===== src/rtl/mem_arb_pkg.sv =====
// Shared types and default sizing for the memory port arbiter.
package mem_arb_pkg;

   localparam int unsigned DEF_ADDR_W   = 16;
   localparam int unsigned DEF_DATA_W   = 32;
   localparam int unsigned DEF_READ_LAT = 3;

   typedef enum logic {IDLE, READ} state_e;
   typedef enum logic {OWN_CORE, OWN_HOST} owner_e;

endpackage


===== src/rtl/mem_arb_pick.sv =====
// Combinational winner select between core and host requests.
// MEM_ARB_HOST_PRIO_EN selects fixed host priority; otherwise round-robin on last.
module mem_arb_pick
   import mem_arb_pkg::*;
(
   input  logic   core_req,
   input  logic   host_req,
   input  owner_e last,
   output owner_e winner,
   output logic   valid
);

`ifdef MEM_ARB_HOST_PRIO_EN
   logic unused_last;
   assign unused_last = last;

   always_comb begin
      valid  = core_req | host_req;
      winner = host_req ? OWN_HOST : OWN_CORE;
   end
`else
   always_comb begin
      valid  = core_req | host_req;
      winner = OWN_CORE;
      if (core_req && host_req) begin
         // On a conflict, the requester not served last time wins.
         winner = (last == OWN_HOST) ? OWN_CORE : OWN_HOST;
      end else if (host_req) begin
         winner = OWN_HOST;
      end
   end
`endif

endmodule


===== src/rtl/mem_port_arbiter.sv =====
// Shares a single-ported memory between core and host, hiding the fixed read latency
// behind req/gnt/rvalid. Arbitration mode is chosen by MEM_ARB_HOST_PRIO_EN in mem_arb_pick.
module mem_port_arbiter
   import mem_arb_pkg::*;
#(
   parameter int unsigned ADDR_W   = DEF_ADDR_W,
   parameter int unsigned DATA_W   = DEF_DATA_W,
   parameter int unsigned READ_LAT = DEF_READ_LAT  // legal range 1..15
) (
   input  logic              clk,
   input  logic              rst_n,
   input  logic              core_req,
   input  logic              core_we,
   input  logic [ADDR_W-1:0] core_addr,
   input  logic [DATA_W-1:0] core_wdata,
   output logic              core_gnt,
   output logic              core_rvalid,
   output logic [DATA_W-1:0] core_rdata,
   input  logic              host_req,
   input  logic              host_we,
   input  logic [ADDR_W-1:0] host_addr,
   input  logic [DATA_W-1:0] host_wdata,
   output logic              host_gnt,
   output logic              host_rvalid,
   output logic [DATA_W-1:0] host_rdata,
   output logic              busy,
   output logic              mem_en,
   output logic              mem_ren,
   output logic              mem_wen,
   output logic [ADDR_W-1:0] mem_addr,
   output logic [DATA_W-1:0] mem_din,
   input  logic [DATA_W-1:0] mem_dout
);

   localparam logic [3:0] LAT_CNT = 4'(READ_LAT);

   state_e            state_q, state_d;
   logic [3:0]        cnt_q, cnt_d;
   owner_e            owner_q, owner_d;
   owner_e            last_q, last_d;
   logic              en_q, en_d, ren_q, ren_d, wen_q, wen_d;
   logic [ADDR_W-1:0] addr_q, addr_d;
   logic [DATA_W-1:0] din_q, din_d;
   logic              core_gnt_q, core_gnt_d, host_gnt_q, host_gnt_d;
   logic              core_rvalid_q, core_rvalid_d, host_rvalid_q, host_rvalid_d;
   logic [DATA_W-1:0] core_rdata_q, core_rdata_d, host_rdata_q, host_rdata_d;

   owner_e            winner;
   logic              pick_valid;
   logic              sel_we;
   logic [ADDR_W-1:0] sel_addr;
   logic [DATA_W-1:0] sel_wdata;

   mem_arb_pick u_pick (
      .core_req (core_req),
      .host_req (host_req),
      .last     (last_q),
      .winner   (winner),
      .valid    (pick_valid)
   );

   assign sel_we    = (winner == OWN_HOST) ? host_we    : core_we;
   assign sel_addr  = (winner == OWN_HOST) ? host_addr  : core_addr;
   assign sel_wdata = (winner == OWN_HOST) ? host_wdata : core_wdata;

   always_comb begin
      state_d       = state_q;
      cnt_d         = cnt_q;
      owner_d       = owner_q;
      last_d        = last_q;
      en_d          = 1'b0;
      ren_d         = 1'b0;
      wen_d         = 1'b0;
      addr_d        = addr_q;
      din_d         = din_q;
      core_gnt_d    = 1'b0;
      host_gnt_d    = 1'b0;
      core_rvalid_d = 1'b0;
      host_rvalid_d = 1'b0;
      core_rdata_d  = core_rdata_q;
      host_rdata_d  = host_rdata_q;

      case (state_q)
         IDLE: begin
            if (pick_valid) begin
               en_d   = 1'b1;
               wen_d  = sel_we;
               ren_d  = ~sel_we;
               addr_d = sel_addr;
               din_d  = sel_wdata;
               last_d = winner;
               if (winner == OWN_HOST) host_gnt_d = 1'b1;
               else                    core_gnt_d = 1'b1;
               // Writes complete in one cycle, so only reads leave IDLE.
               if (!sel_we) begin
                  state_d = READ;
                  cnt_d   = 4'd1;
                  owner_d = winner;
               end
            end
         end
         READ: begin
            cnt_d = cnt_q + 4'd1;
            if (cnt_q == LAT_CNT) begin
               state_d = IDLE;
               cnt_d   = 4'd0;
               if (owner_q == OWN_HOST) begin
                  host_rdata_d  = mem_dout;
                  host_rvalid_d = 1'b1;
               end else begin
                  core_rdata_d  = mem_dout;
                  core_rvalid_d = 1'b1;
               end
            end
         end
         default: state_d = IDLE;
      endcase
   end

   always_ff @(posedge clk) begin
      if (!rst_n) begin
         state_q       <= IDLE;
         cnt_q         <= 4'd0;
         owner_q       <= OWN_CORE;
         last_q        <= OWN_HOST;
         en_q          <= 1'b0;
         ren_q         <= 1'b0;
         wen_q         <= 1'b0;
         addr_q        <= '0;
         din_q         <= '0;
         core_gnt_q    <= 1'b0;
         host_gnt_q    <= 1'b0;
         core_rvalid_q <= 1'b0;
         host_rvalid_q <= 1'b0;
         core_rdata_q  <= '0;
         host_rdata_q  <= '0;
      end else begin
         state_q       <= state_d;
         cnt_q         <= cnt_d;
         owner_q       <= owner_d;
         last_q        <= last_d;
         en_q          <= en_d;
         ren_q         <= ren_d;
         wen_q         <= wen_d;
         addr_q        <= addr_d;
         din_q         <= din_d;
         core_gnt_q    <= core_gnt_d;
         host_gnt_q    <= host_gnt_d;
         core_rvalid_q <= core_rvalid_d;
         host_rvalid_q <= host_rvalid_d;
         core_rdata_q  <= core_rdata_d;
         host_rdata_q  <= host_rdata_d;
      end
   end

   assign busy        = (state_q == READ);
   assign mem_en      = en_q;
   assign mem_ren     = ren_q;
   assign mem_wen     = wen_q;
   assign mem_addr    = addr_q;
   assign mem_din     = din_q;
   assign core_gnt    = core_gnt_q;
   assign host_gnt    = host_gnt_q;
   assign core_rvalid = core_rvalid_q;
   assign host_rvalid = host_rvalid_q;
   assign core_rdata  = core_rdata_q;
   assign host_rdata  = host_rdata_q;

endmodule


===== config.mk =====
export PLATFORM = asap7
export DESIGN_NAME = mem_port_arbiter
export DESIGN_NICKNAME = d
export VERILOG_FILES = /design/src/rtl/mem_arb_pkg.sv /design/src/rtl/mem_arb_pick.sv /design/src/rtl/mem_port_arbiter.sv
export SDC_FILE = /design/constraint.sdc
export NUM_CORES = 1
export LEC_CHECK = 0
export BUFFER_PORTS_ARGS = -buffer_cell BUFx2_ASAP7_75t_R
export CAP_MARGIN = 20
export CORE_MARGIN = 3
export CORE_UTILIZATION = 50
export CORNER = TC
export DETAILED_ROUTE_END_ITERATION = 16
export GPL_ROUTABILITY_DRIVEN = 0
export PLACE_DENSITY_LB_ADDON = 0.3
export SETUP_SLACK_MARGIN = 20.0
export SLEW_MARGIN = 20
export SYNTH_ARGS = -nofsm -noshare
export SYNTH_HDL_FRONTEND = slang
export SYNTH_SLANG_ARGS = --single-unit

===== constraint.sdc =====
# times in ps, capacitances in fF
create_clock -name clk -period 270 [get_ports clk]
set_input_delay 0 -clock clk [delete_from_list [all_inputs] [get_ports clk]]
set_output_delay 0 -clock clk [all_outputs]
set_load 3 [all_outputs]

==> results.ini, run 1 <==
[clocking]
maximum_buffer_depth_of_the_clock_tree=2
cts_max_level=4
cts.reportedPaths.clkPinSlew_ps=14
worstSkewPairLatency_ps=82
cts_tree=built
clock_sinks=126
cts_buffers=17
master_cell_of_the_clock_root_buffer=BUFx4

[grt]
largest_net_degree_at_the_start_of_global_routing=119
grt.total_usage_pct=8.95
use_m3_pct=16.3
grt_pass1_wl_um=3950
m2_track_demand_over_resource_pct=15.4
via_count_of_the_first_global_routing_pass=7328
top_usage_layer=M3
grt.m4_usage_pct=7.67
overflow=0

[sta]
report.final.hold_viol_count=0
fin_worst_skew_ps=4.71
period_needed_ps=250
rsz0062_at_grt=yes
slew_violations=0
fmax_ghz=4.00
post-route-period-util_pct=92.5
setup-tns-final_ps=0
timing_worst_slew_pin_value_ps=136
slew_headroom_pct=57.6
setup_viol_count_final=0

[synth]
avgSynthCellArea_sq_um=0.132
synth_seq_cells=126
netlist_top_cells_area=DFFHQNx1 45%, OA211x2 17%, AO221x1 8.5%, NAND2x1 7.4%, INVx1 6.8%
synthesis_warnings=1
synth_top_area_share_pct=44.8
synthesis.nets=755
post_synth_inst_count=621
synth.yosys.seq_area_share_pct=44.8
yosys.cell_types.count=22
post-synth-top-area-cell=DFFHQNx1
syn-cell-area_sq_um=81.9

[worst_setup_path]
setup.worst_path.start=cnt_q[1]
crit_fanout=32
startpoint_type=flop
critical_path_required_ps=338
critical_path_arrival_ps=318
timing_worst_setup_path_type=reg2reg
critical_path.endpoint_type=flop
critical_register_to_register_path_startpoint=cnt_q[1]

[flow_run]
max_cap_violations=0

[power]
p_per_area_mw_per_mm2=12500
power.static_leakage_nw=125
max-vdd-ir-drop_mv=5.63

[floorplan]
floorplan.initialDensity_pct=51.8
pin_count=254
chipHeight_um=18.8
std_cell_rows=46
dieArea_sq_um=353
core-area_sq_um=158
die_width_um=18.8

[place]
numPortBuffers=253
placement.cell_area_sq_um=99.2
dp.final_hpwl_um=1920

[layout]
total_number_of_nets_in_the_final_design=1272
n_antenna_cell=0
syn2layout_area_growth_pct=56.4
post_route_cells_drive_above_1_share_pct=67.8
fin_area_sq_um=128

[hold_path]
worstHoldStart=mem_dout[5]
timing.hold.worst.class=in2reg

[routing]
drt_pass1_iterations=4
post_drt_via_cell_ratio=6.73
drt_wl_total_um=3050
number_of_drc_violations_after_detailed_routing=0
drtIter0Drc=295
antenna_violating_nets_post_route=0
avgRoutedWirePerCell_um=2.46
route.vias.total=8353

[status]
outcome=completed

[timing repair]
item	in CTS	in global routing
hold buffers	192	85
setup buffers	0	5
pin swaps	0	5
cloned	0	6
gates resized for setup	2	36
endpoints found under the hold margin	125	63
endpoints found under the setup margin	29	66
[per-layer routing]
layer / up-vias / routed length, um
M1: 3132 / -
M2: 4239 / 831
M3: 812 / 1380
M4: 170 / 570
M5: 0 / 270
M6: 0 / 0
M7: - / 0
[cells by family (layout without fill, tap and decap cells)]
group	Yosys count	count (layout)	share of synthesized area, %
AOI/OAI and AO/OA	181	181	27.4
xor gates and xnor gates	2	2	0.392
DFF	126	126	44.8
buffers and inverters	181	710	13.3
and+or+nand+nor	131	131	14.0
[cells in the final DEF (no fill, tap or decap), types with 5 or more instances in the layout]
cell type    n
NOR2x1       5
DFFHQNx1   126
OA211x2    117
NAND2x1     53
INVx1      126
AND2x2      51
BUFx3        9
BUFx2      531
NAND2x2     16
OA21x2       6
AO221x1     48
BUFx10      24
[cell usage after synthesis]
cell,n
AND2x2,51
AND3x1,2
AO21x1,3
AO221x1,48
AO32x1,2
BUFx12f,6
BUFx2,39
BUFx3,6
BUFx6f,3
DFFHQNx1,126
INVx1,127
NAND2x1,69
NOR2x1,5
OA211x2,117
OA21x2,6
OA31x2,1
OAI21x1,4
OR3x1,2
OR3x2,1
OR4x1,1
XNOR2x2,1
XOR2x2,1
[cell type report]
cell class                 instances  area (sq um)
timing repair buffer             552          41.8
sequential                       126          36.7
multi-input combinational        314          35.2
fill                             577          30.2
clock buffer                      27          5.80
inverter                         127          5.57
tap                               92          2.68
clock inverter                     4         0.321
[stage by stage]
step                util (%)  power, mW  worst slack (ps)  hold WS, ps  instances
floorplan                  -      0.768              20.0         14.5        621
global placement        62.6      0.843              18.1         37.1        923
detailed placement      62.6      0.846              11.7         37.3        923
CTS                     75.4       1.57              21.7        -24.5       1146
global route            80.9       1.63              13.5       0.0764       1242
finish                  80.9       1.60              20.3         2.35       1242
[worst paths after layout]
| check | end | slack [ps] | cells after the start |
|---|---|---|---|
| worst max register to register | core_rdata[25] | 20 | 5 |
| worst max-delay path | core_rdata[25] | 20 | 5 |
| worst min-delay path | host_rdata[5] | 2 | 5 |
| worst min register to register | core_rvalid | 66 | 1 |
[registers in the layout (all words and copies together), names as in the netlist]
register / count
core_rdata: 32
host_rdata: 32
mem_din: 32
mem_addr: 16
cnt_q: 4
busy: 1
core_gnt: 1
core_rvalid: 1
host_gnt: 1
host_rvalid: 1
last_q: 1
mem_en: 1
mem_ren: 1
mem_wen: 1
owner_q: 1
[critical path, stage by stage (launching register included)]
cell	delay, ps
DFFHQNx1	53
OR3x2	45
OR3x2	48
BUFx10	38
NAND2x1	16
OA211x2	28
[report_power, final]
group	switching [mW]	total (mW)	internal [mW]	leakage (nW)
Combinational	0.142	0.312	0.169	88.0
Clock	0.229	0.683	0.454	9.11
Sequential	0.00978	0.603	0.593	28.0
No activity file was read; power rests on OpenSTA's default activity.
==> run 2, diff against run 1 <==
==> constraint.sdc (replaced) <==
# times in ps, capacitances in fF
create_clock -name clk -period 270 [get_ports clk]
set_input_delay 54 -clock clk [delete_from_list [all_inputs] [get_ports clk]]
set_output_delay 54 -clock clk [all_outputs]
set_load 3 [all_outputs]
==> run 2 against run 1 <==
Final cell count is 21% lower. Combinational power decreased by 25%. Sequential cell count is the same. Global-route usage down 0.90 points. Hold slack better by 1.9 ps. Maximum frequency down 1.6%. Critical path depth increased by 1. Wire length down 17%. Die area is the same. Clock power shrank 16%.
==> results.ini, run 2 (synthesized netlist as in run 1, its figures left out) <==
[grt]
grt.total_usage_pct=8.05  ; -0.90 points
grt_pass1_wl_um=3500  ; -11%
via_count_of_the_first_global_routing_pass=6260  ; -15%
largest_net_degree_at_the_start_of_global_routing=65  ; -45%
overflow=0  ; unchanged

[sta]
timing_worst_slew_pin_value_ps=80.4  ; -55.1 ps
final_setup_margin_ps=16.2  ; -4.14 ps
rsz0062_at_grt=yes
setup-tns-final_ps=0  ; unchanged
slew_violations=0  ; unchanged
post-route-period-util_pct=94.0  ; +1.5 points
setup_viol_count_final=0  ; unchanged
slew_headroom_pct=74.9  ; +17 points
report.final.hold_viol_count=0  ; unchanged
fin_worst_skew_ps=4.32  ; -0.382 ps
period_needed_ps=254  ; +4.14 ps
fmax_ghz=3.94  ; -1.6%

[clocking]
worstSkewPairLatency_ps=82  ; about the same
cts_tree=built
cts.reportedPaths.clkPinSlew_ps=14  ; about the same
maximum_buffer_depth_of_the_clock_tree=2  ; unchanged
clock_sinks=126  ; unchanged
cts_buffers=17  ; unchanged
cts_max_level=4  ; unchanged
master_cell_of_the_clock_root_buffer=BUFx4

[power]
power.static_leakage_nw=105  ; -16%
power_mw=1.41  ; -12%
max-vdd-ir-drop_mv=4.95  ; -12%
p_per_area_mw_per_mm2=13200  ; +5.8%

[place]
preCtsSetupSlack_ps=11.2  ; -0.521 ps
numPortBuffers=253  ; unchanged
dp.final_hpwl_um=1940  ; +1.3%

[layout]
post_route_cells_drive_above_1_share_pct=56.4  ; -11 points
syn2layout_area_growth_pct=30.9
final_common_cell=BUFx2
total_number_of_nets_in_the_final_design=1007  ; -21%
combined_area_of_the_multi_input_logic_cells_sq_um=34.3  ; -2.7%
mostFrequentLayoutCells=265 x BUFx2, 126 x INVx1, 126 x DFFHQNx1, 117 x OA211x2, 69 x NAND2x1
n_antenna_cell=0  ; unchanged
nFillCells=819  ; +42%
register_area_sq_um=36.7  ; unchanged

[routing]
antenna_violating_nets_post_route=0  ; unchanged
drtIter0Drc=229  ; -22%
post_drt_via_cell_ratio=6.80  ; +1.1%
route.vias.total=6651  ; -20%
route.m4.wl_um=528  ; -7.4%
wl_m3_um=1010  ; -27%
m2_length_um=733  ; -12%
drt_pass1_iterations=4  ; unchanged
avgRoutedWirePerCell_um=2.59  ; +5.4%
number_of_drc_violations_after_detailed_routing=0  ; unchanged
drt_wl_total_um=2530  ; -17%

[floorplan]
std_cell_rows=46  ; unchanged
die_width_um=18.8  ; unchanged
floorplan.initialDensity_pct=51.8  ; unchanged
pin_count=254  ; unchanged
core-area_sq_um=158  ; unchanged
dieArea_sq_um=353  ; unchanged
chipHeight_um=18.8  ; unchanged

[worst_setup_path]
startpoint_type=flop
critical_path.endpoint_type=flop
critical_register_to_register_path_startpoint=busy
worstRegToRegCells=6  ; +1
timing_worst_setup_path_type=reg2reg
r2r_setup_slack_ps=16  ; -4 ps
critical_path_arrival_ps=328  ; +10 ps
critical_path_required_ps=344  ; +6 ps
timing.rr.end=mem_din[15]
crit_fanout=24  ; -25%

[hold_path]
hold-path-endpoint=host_rdata[9]
timing.hold.worst.class=in2reg
worstHoldStart=mem_dout[9]
holdPathStages=2  ; -3

[flow_run]
max_cap_violations=0  ; unchanged

[status]
outcome=completed

==> run 2: area by class of cell <==
cell class / count / share of cell area [%]
clock buffers: 25 / 4.26
clock inverters: 7 / 0.530
inverters: 127 / 5.21
multi-input cells: 314 / 32.0
flip-flops and latches: 126 / 34.3
well taps: 92 / 2.50
repair buffers: 287 / 21.3
==> run 2: layer usage <==
| metal | track usage [%] | vias up | share of wire, % |
|---|---|---|---|
| M7 | 0 | - | 0 |
| M6 | 0 | 0 | 0 |
| M2 | 13.5 | 3381 | 29 |
| M1 | - | 2603 | - |
| M4 | 8.77 | 146 | 21 |
| M5 | 4.87 | 4 | 10 |
| M3 | 13.4 | 517 | 40 |
==> run 2: what timing repair did <==
action / in CTS / in global routing
resized for setup: 5 / 25
endpoints found under the hold margin: 0 / 19
setup buffers: 1 / 2
gates cloned: 0 / 6
hold buffers: 0 / 11
endpoints found under the setup margin: 29 / 103
pin swaps: 0 / 3
==> run 2: worst max-delay path by stage <==
stage | startpoint | endpoint | cells past startpoint
floorplan | busy | host_rdata[10] | 7
global placement | cnt_q[1] | host_rdata[7] | 5
detailed placement | cnt_q[1] | host_rdata[11] | 5
CTS | busy | busy | 3
global route | busy | mem_addr[0] | 6
finish | busy | mem_din[15] | 6
==> run 2: metrics by stage <==
stage / area, sq um / cells / hold slack (ps) / utilization (%)
CTS: 105 / 959 / 2.48 / 66.2
global placement: 99.5 / 926 / 64.3 / 62.8
detailed placement: 99.5 / 926 / 64.4 / 62.8
global route: 107 / 978 / -0.0312 / 67.7
finish: 107 / 978 / 4.29 / 67.7
floorplan: 81.9 / 621 / 60.1 / -
==> run 2: power breakdown <==
group	internal [mW]	switching (mW)
Clock	0.352	0.224
Combinational	0.118	0.117
Sequential	0.593	0.00937
Total	1.06	0.351
==> run 2: worst max-delay path, cell delays in order (launching register included) <==
cell	delay, ps
DFFHQNx1	55
BUFx3	24
BUFx3	23
OAI21x1	26
BUFx10	38
AO221x1	36
OA211x2	36
==> run 3, diff against run 2 <==
- MAX_ROUTING_LAYER: unset -> M5
- SLEW_MARGIN: 20 -> 40
- SYNTH_HIERARCHICAL: unset -> 1
- SYNTH_MINIMUM_KEEP_SIZE: unset -> 0
==> run 3 against run 2 <==
Sequential cell count did not move. Sequential power rose by 1%. Largest power group is now clock. First-iteration DRC count fell by 57%. Worst setup slack got worse by 0.33 ps.
==> results.ini, run 3 <==
[status]
outcome=completed

[grt]
via_count_of_the_first_global_routing_pass=6006  ; -4.1%
overflow=0  ; unchanged
use_m3_pct=12.5  ; -0.89 points
largest_net_degree_at_the_start_of_global_routing=66  ; +1.5%
grt.total_usage_pct=9.79  ; +1.7 points
grt_pass1_wl_um=3280  ; -6.4%
grt.m4_usage_pct=6.99  ; -1.8 points
top_usage_layer=M2
m2_track_demand_over_resource_pct=14.4  ; +0.94 points

[flow_run]
max_cap_violations=0  ; unchanged

[worst_setup_path]
critical_register_to_register_path_startpoint=owner_q
critical_path_arrival_ps=322  ; -5 ps
r2r_setup_slack_ps=16  ; about the same
critical_path_required_ps=338  ; -6 ps
crit_fanout=32  ; +33%
worstRegToRegCells=5  ; -1
timing_worst_setup_path_type=reg2reg
startpoint_type=flop
critical_path.endpoint_type=flop
timing.rr.end=core_rdata[13]

[sta]
timing_worst_slew_pin_value_ps=98.5  ; +18.1 ps
period_needed_ps=254  ; +0.334 ps
fin_worst_skew_ps=4.44  ; +0.115 ps
post-route-period-util_pct=94.1  ; +0.12 points
fin_hold_ws_ps=4.91  ; +0.616 ps
fmax_ghz=3.93  ; -0.13%
slew_violations=0  ; unchanged
setup-tns-final_ps=0  ; unchanged
report.final.hold_viol_count=0  ; unchanged
setup_viol_count_final=0  ; unchanged
slew_headroom_pct=69.2  ; -5.7 points
rsz0062_at_grt=yes

[clocking]
master_cell_of_the_clock_root_buffer=BUFx4
clock_sinks=126  ; unchanged
maximum_buffer_depth_of_the_clock_tree=2  ; unchanged
worstSkewPairLatency_ps=82  ; about the same
cts_buffers=17  ; unchanged
cts.reportedPaths.clkPinSlew_ps=14  ; about the same
cts_max_level=4  ; unchanged
cts_tree=built

[routing]
drt_pass1_iterations=4  ; unchanged
drtIter0Drc=99  ; -57%
avgRoutedWirePerCell_um=2.28  ; -12%
antenna_violating_nets_post_route=0  ; unchanged
number_of_drc_violations_after_detailed_routing=0  ; unchanged
route.vias.total=6367  ; -4.3%
post_drt_via_cell_ratio=6.27  ; -7.8%
drt_wl_total_um=2310  ; -8.7%

[synth]
post-synth-top-area-cell=DFFHQNx1
post_synth_inst_count=667  ; +7.4%
synth_top_area_share_pct=44.8  ; about the same
synth-async-reset-ratio_pct=0  ; unchanged
yosys.cell_types.count=22  ; unchanged
yosysMostFrequentCell=INVx1
synthesis.nets=801  ; +6.1%
avgSynthCellArea_sq_um=0.123  ; -6.8%
netlist_top_cells_area=DFFHQNx1 45%, OA211x2 12%, NAND2x1 9.3%, OA21x2 7.3%, INVx1 6.9%
synthesis_warnings=33  ; +32
synth_seq_cells=126  ; unchanged
synth_top_flop_cell=DFFHQNx1
synth_commonest_cells=129 x INVx1, 126 x DFFHQNx1, 87 x NAND2x1, 84 x OA211x2, 59 x OA21x2
synth.yosys.seq_area_share_pct=44.8  ; about the same
syn-cell-area_sq_um=82.0  ; about the same

[layout]
fin_cells=1015  ; +3.8%
n_antenna_cell=0  ; unchanged
post_route_cells_drive_above_1_share_pct=55.7  ; -0.75 points
fin_area_sq_um=109  ; +1.4%
register_area_sq_um=36.7  ; unchanged
total_number_of_nets_in_the_final_design=1044  ; +3.7%
nFillCells=874  ; +6.7%
final_common_cell=BUFx2
syn2layout_area_growth_pct=32.6
mostFrequentLayoutCells=255 x BUFx2, 127 x INVx1, 126 x DFFHQNx1, 86 x NAND2x1, 84 x OA211x2
combined_area_of_the_multi_input_logic_cells_sq_um=35.3  ; +3.0%

[floorplan]
pin_count=254  ; unchanged
die_width_um=18.8  ; about the same
std_cell_rows=46  ; unchanged
dieArea_sq_um=354  ; about the same
floorplan.initialDensity_pct=51.8  ; about the same
chipHeight_um=18.8  ; about the same
core-area_sq_um=158  ; unchanged

[hold_path]
worstHoldStart=mem_dout[2]
timing.hold.worst.class=in2reg
holdPathStages=2  ; unchanged
hold-path-endpoint=core_rdata[2]

[place]
placed_cells=975  ; +5.3%
dp.final_hpwl_um=1820  ; -6.4%
placement.cell_area_sq_um=101  ; +1.4%
numPortBuffers=253  ; unchanged

[power]
power.static_leakage_nw=108  ; +3.3%
max-vdd-ir-drop_mv=5.58  ; +13%
p_per_area_mw_per_mm2=14500  ; +10%

==> run 3: cell types whose count changed in the layout (fill, tap and decap cells not counted), moves of 3 or more <==
cell | before | now
OA21x2 | 6 | 59
AO21x1 | 3 | 51
AO221x1 | 48 | 0
OA211x2 | 117 | 84
NAND2x1 | 69 | 86
BUFx2 | 265 | 255
AND3x1 | 2 | 7
BUFx24 | 0 | 4
INVx3 | 6 | 2
BUFx6f | 9 | 6
OR2x2 | 0 | 3
OR3x2 | 3 | 0
==> run 3: metrics by stage <==
step                setup slack [ps]  total power [mW]  utilization, %
finish                          15.8              1.58            68.7
global placement                13.9             0.871            63.7
global route                    11.3              1.61            68.7
detailed placement              10.6             0.872            63.7
CTS                             14.5              1.58            68.0
floorplan                       16.9             0.792               -
==> run 3: routing by layer <==
metal	vias to the layer above	routed length [um]
M1	2622	-
M3	447	906
M2	3168	798
M6	0	0
M4	130	422
M5	0	185
M7	-	0
==> run 3: cell families (layout without fill, tap and decap cells) <==
group                     Yosys count  in the layout  share of synthesized area (%)
xor gates and xnor gates            1              1                          0.196
AOI/OAI and AO/OA                 199            199                           25.6
DFF                               126            126                           44.8
and+or+nand+nor                   159            159                           17.1
buffers and inverters             182            438                           12.3
==> run 3: worst max-delay path by stage <==
stage,depth (start not counted),from,slack (ps),end
final,5,owner_q,16,core_rdata[13]
after global routing,5,owner_q,11,core_rdata[13]
after CTS,3,busy,15,busy
after detailed placement,5,cnt_q[2],11,host_rdata[4]
after global placement,5,cnt_q[2],14,host_rdata[1]
after floorplan,7,busy,17,core_rdata[10]
==> run 3: final cells by class <==
cell class	count	area share (%)
multi-input cells	359	32.5
clock buffers	30	5.82
repair buffers	275	19.8
flip-flops and latches	126	33.8
inverters	131	5.42
clock inverters	2	0.161
well taps	92	2.47
==> run 3: timing repair <==
item | 4_1_cts | 5_1_grt
pin swaps | 0 | 2
gates resized for setup | 2 | 24
gates cloned | 0 | 3
endpoints found under the setup margin | 30 | 113
setup buffers | 1 | 2
hold buffers | 1 | 1
hold endpoints to repair | 1 | 1
==> run 3: where the power goes <==
part	switching, mW	internal, mW	leakage, nW
sequential	0.0189	0.593	28.0
clock	0.228	0.489	9.70
combinational	0.117	0.130	70.3
==> run 3: critical path, cell delays in order, from the launching register on <==
cell	delay, ps
DFFHQNx1	63
INVx1	19
OR5x2	73
BUFx10	41
NAND2x1	14
OA211x2	28
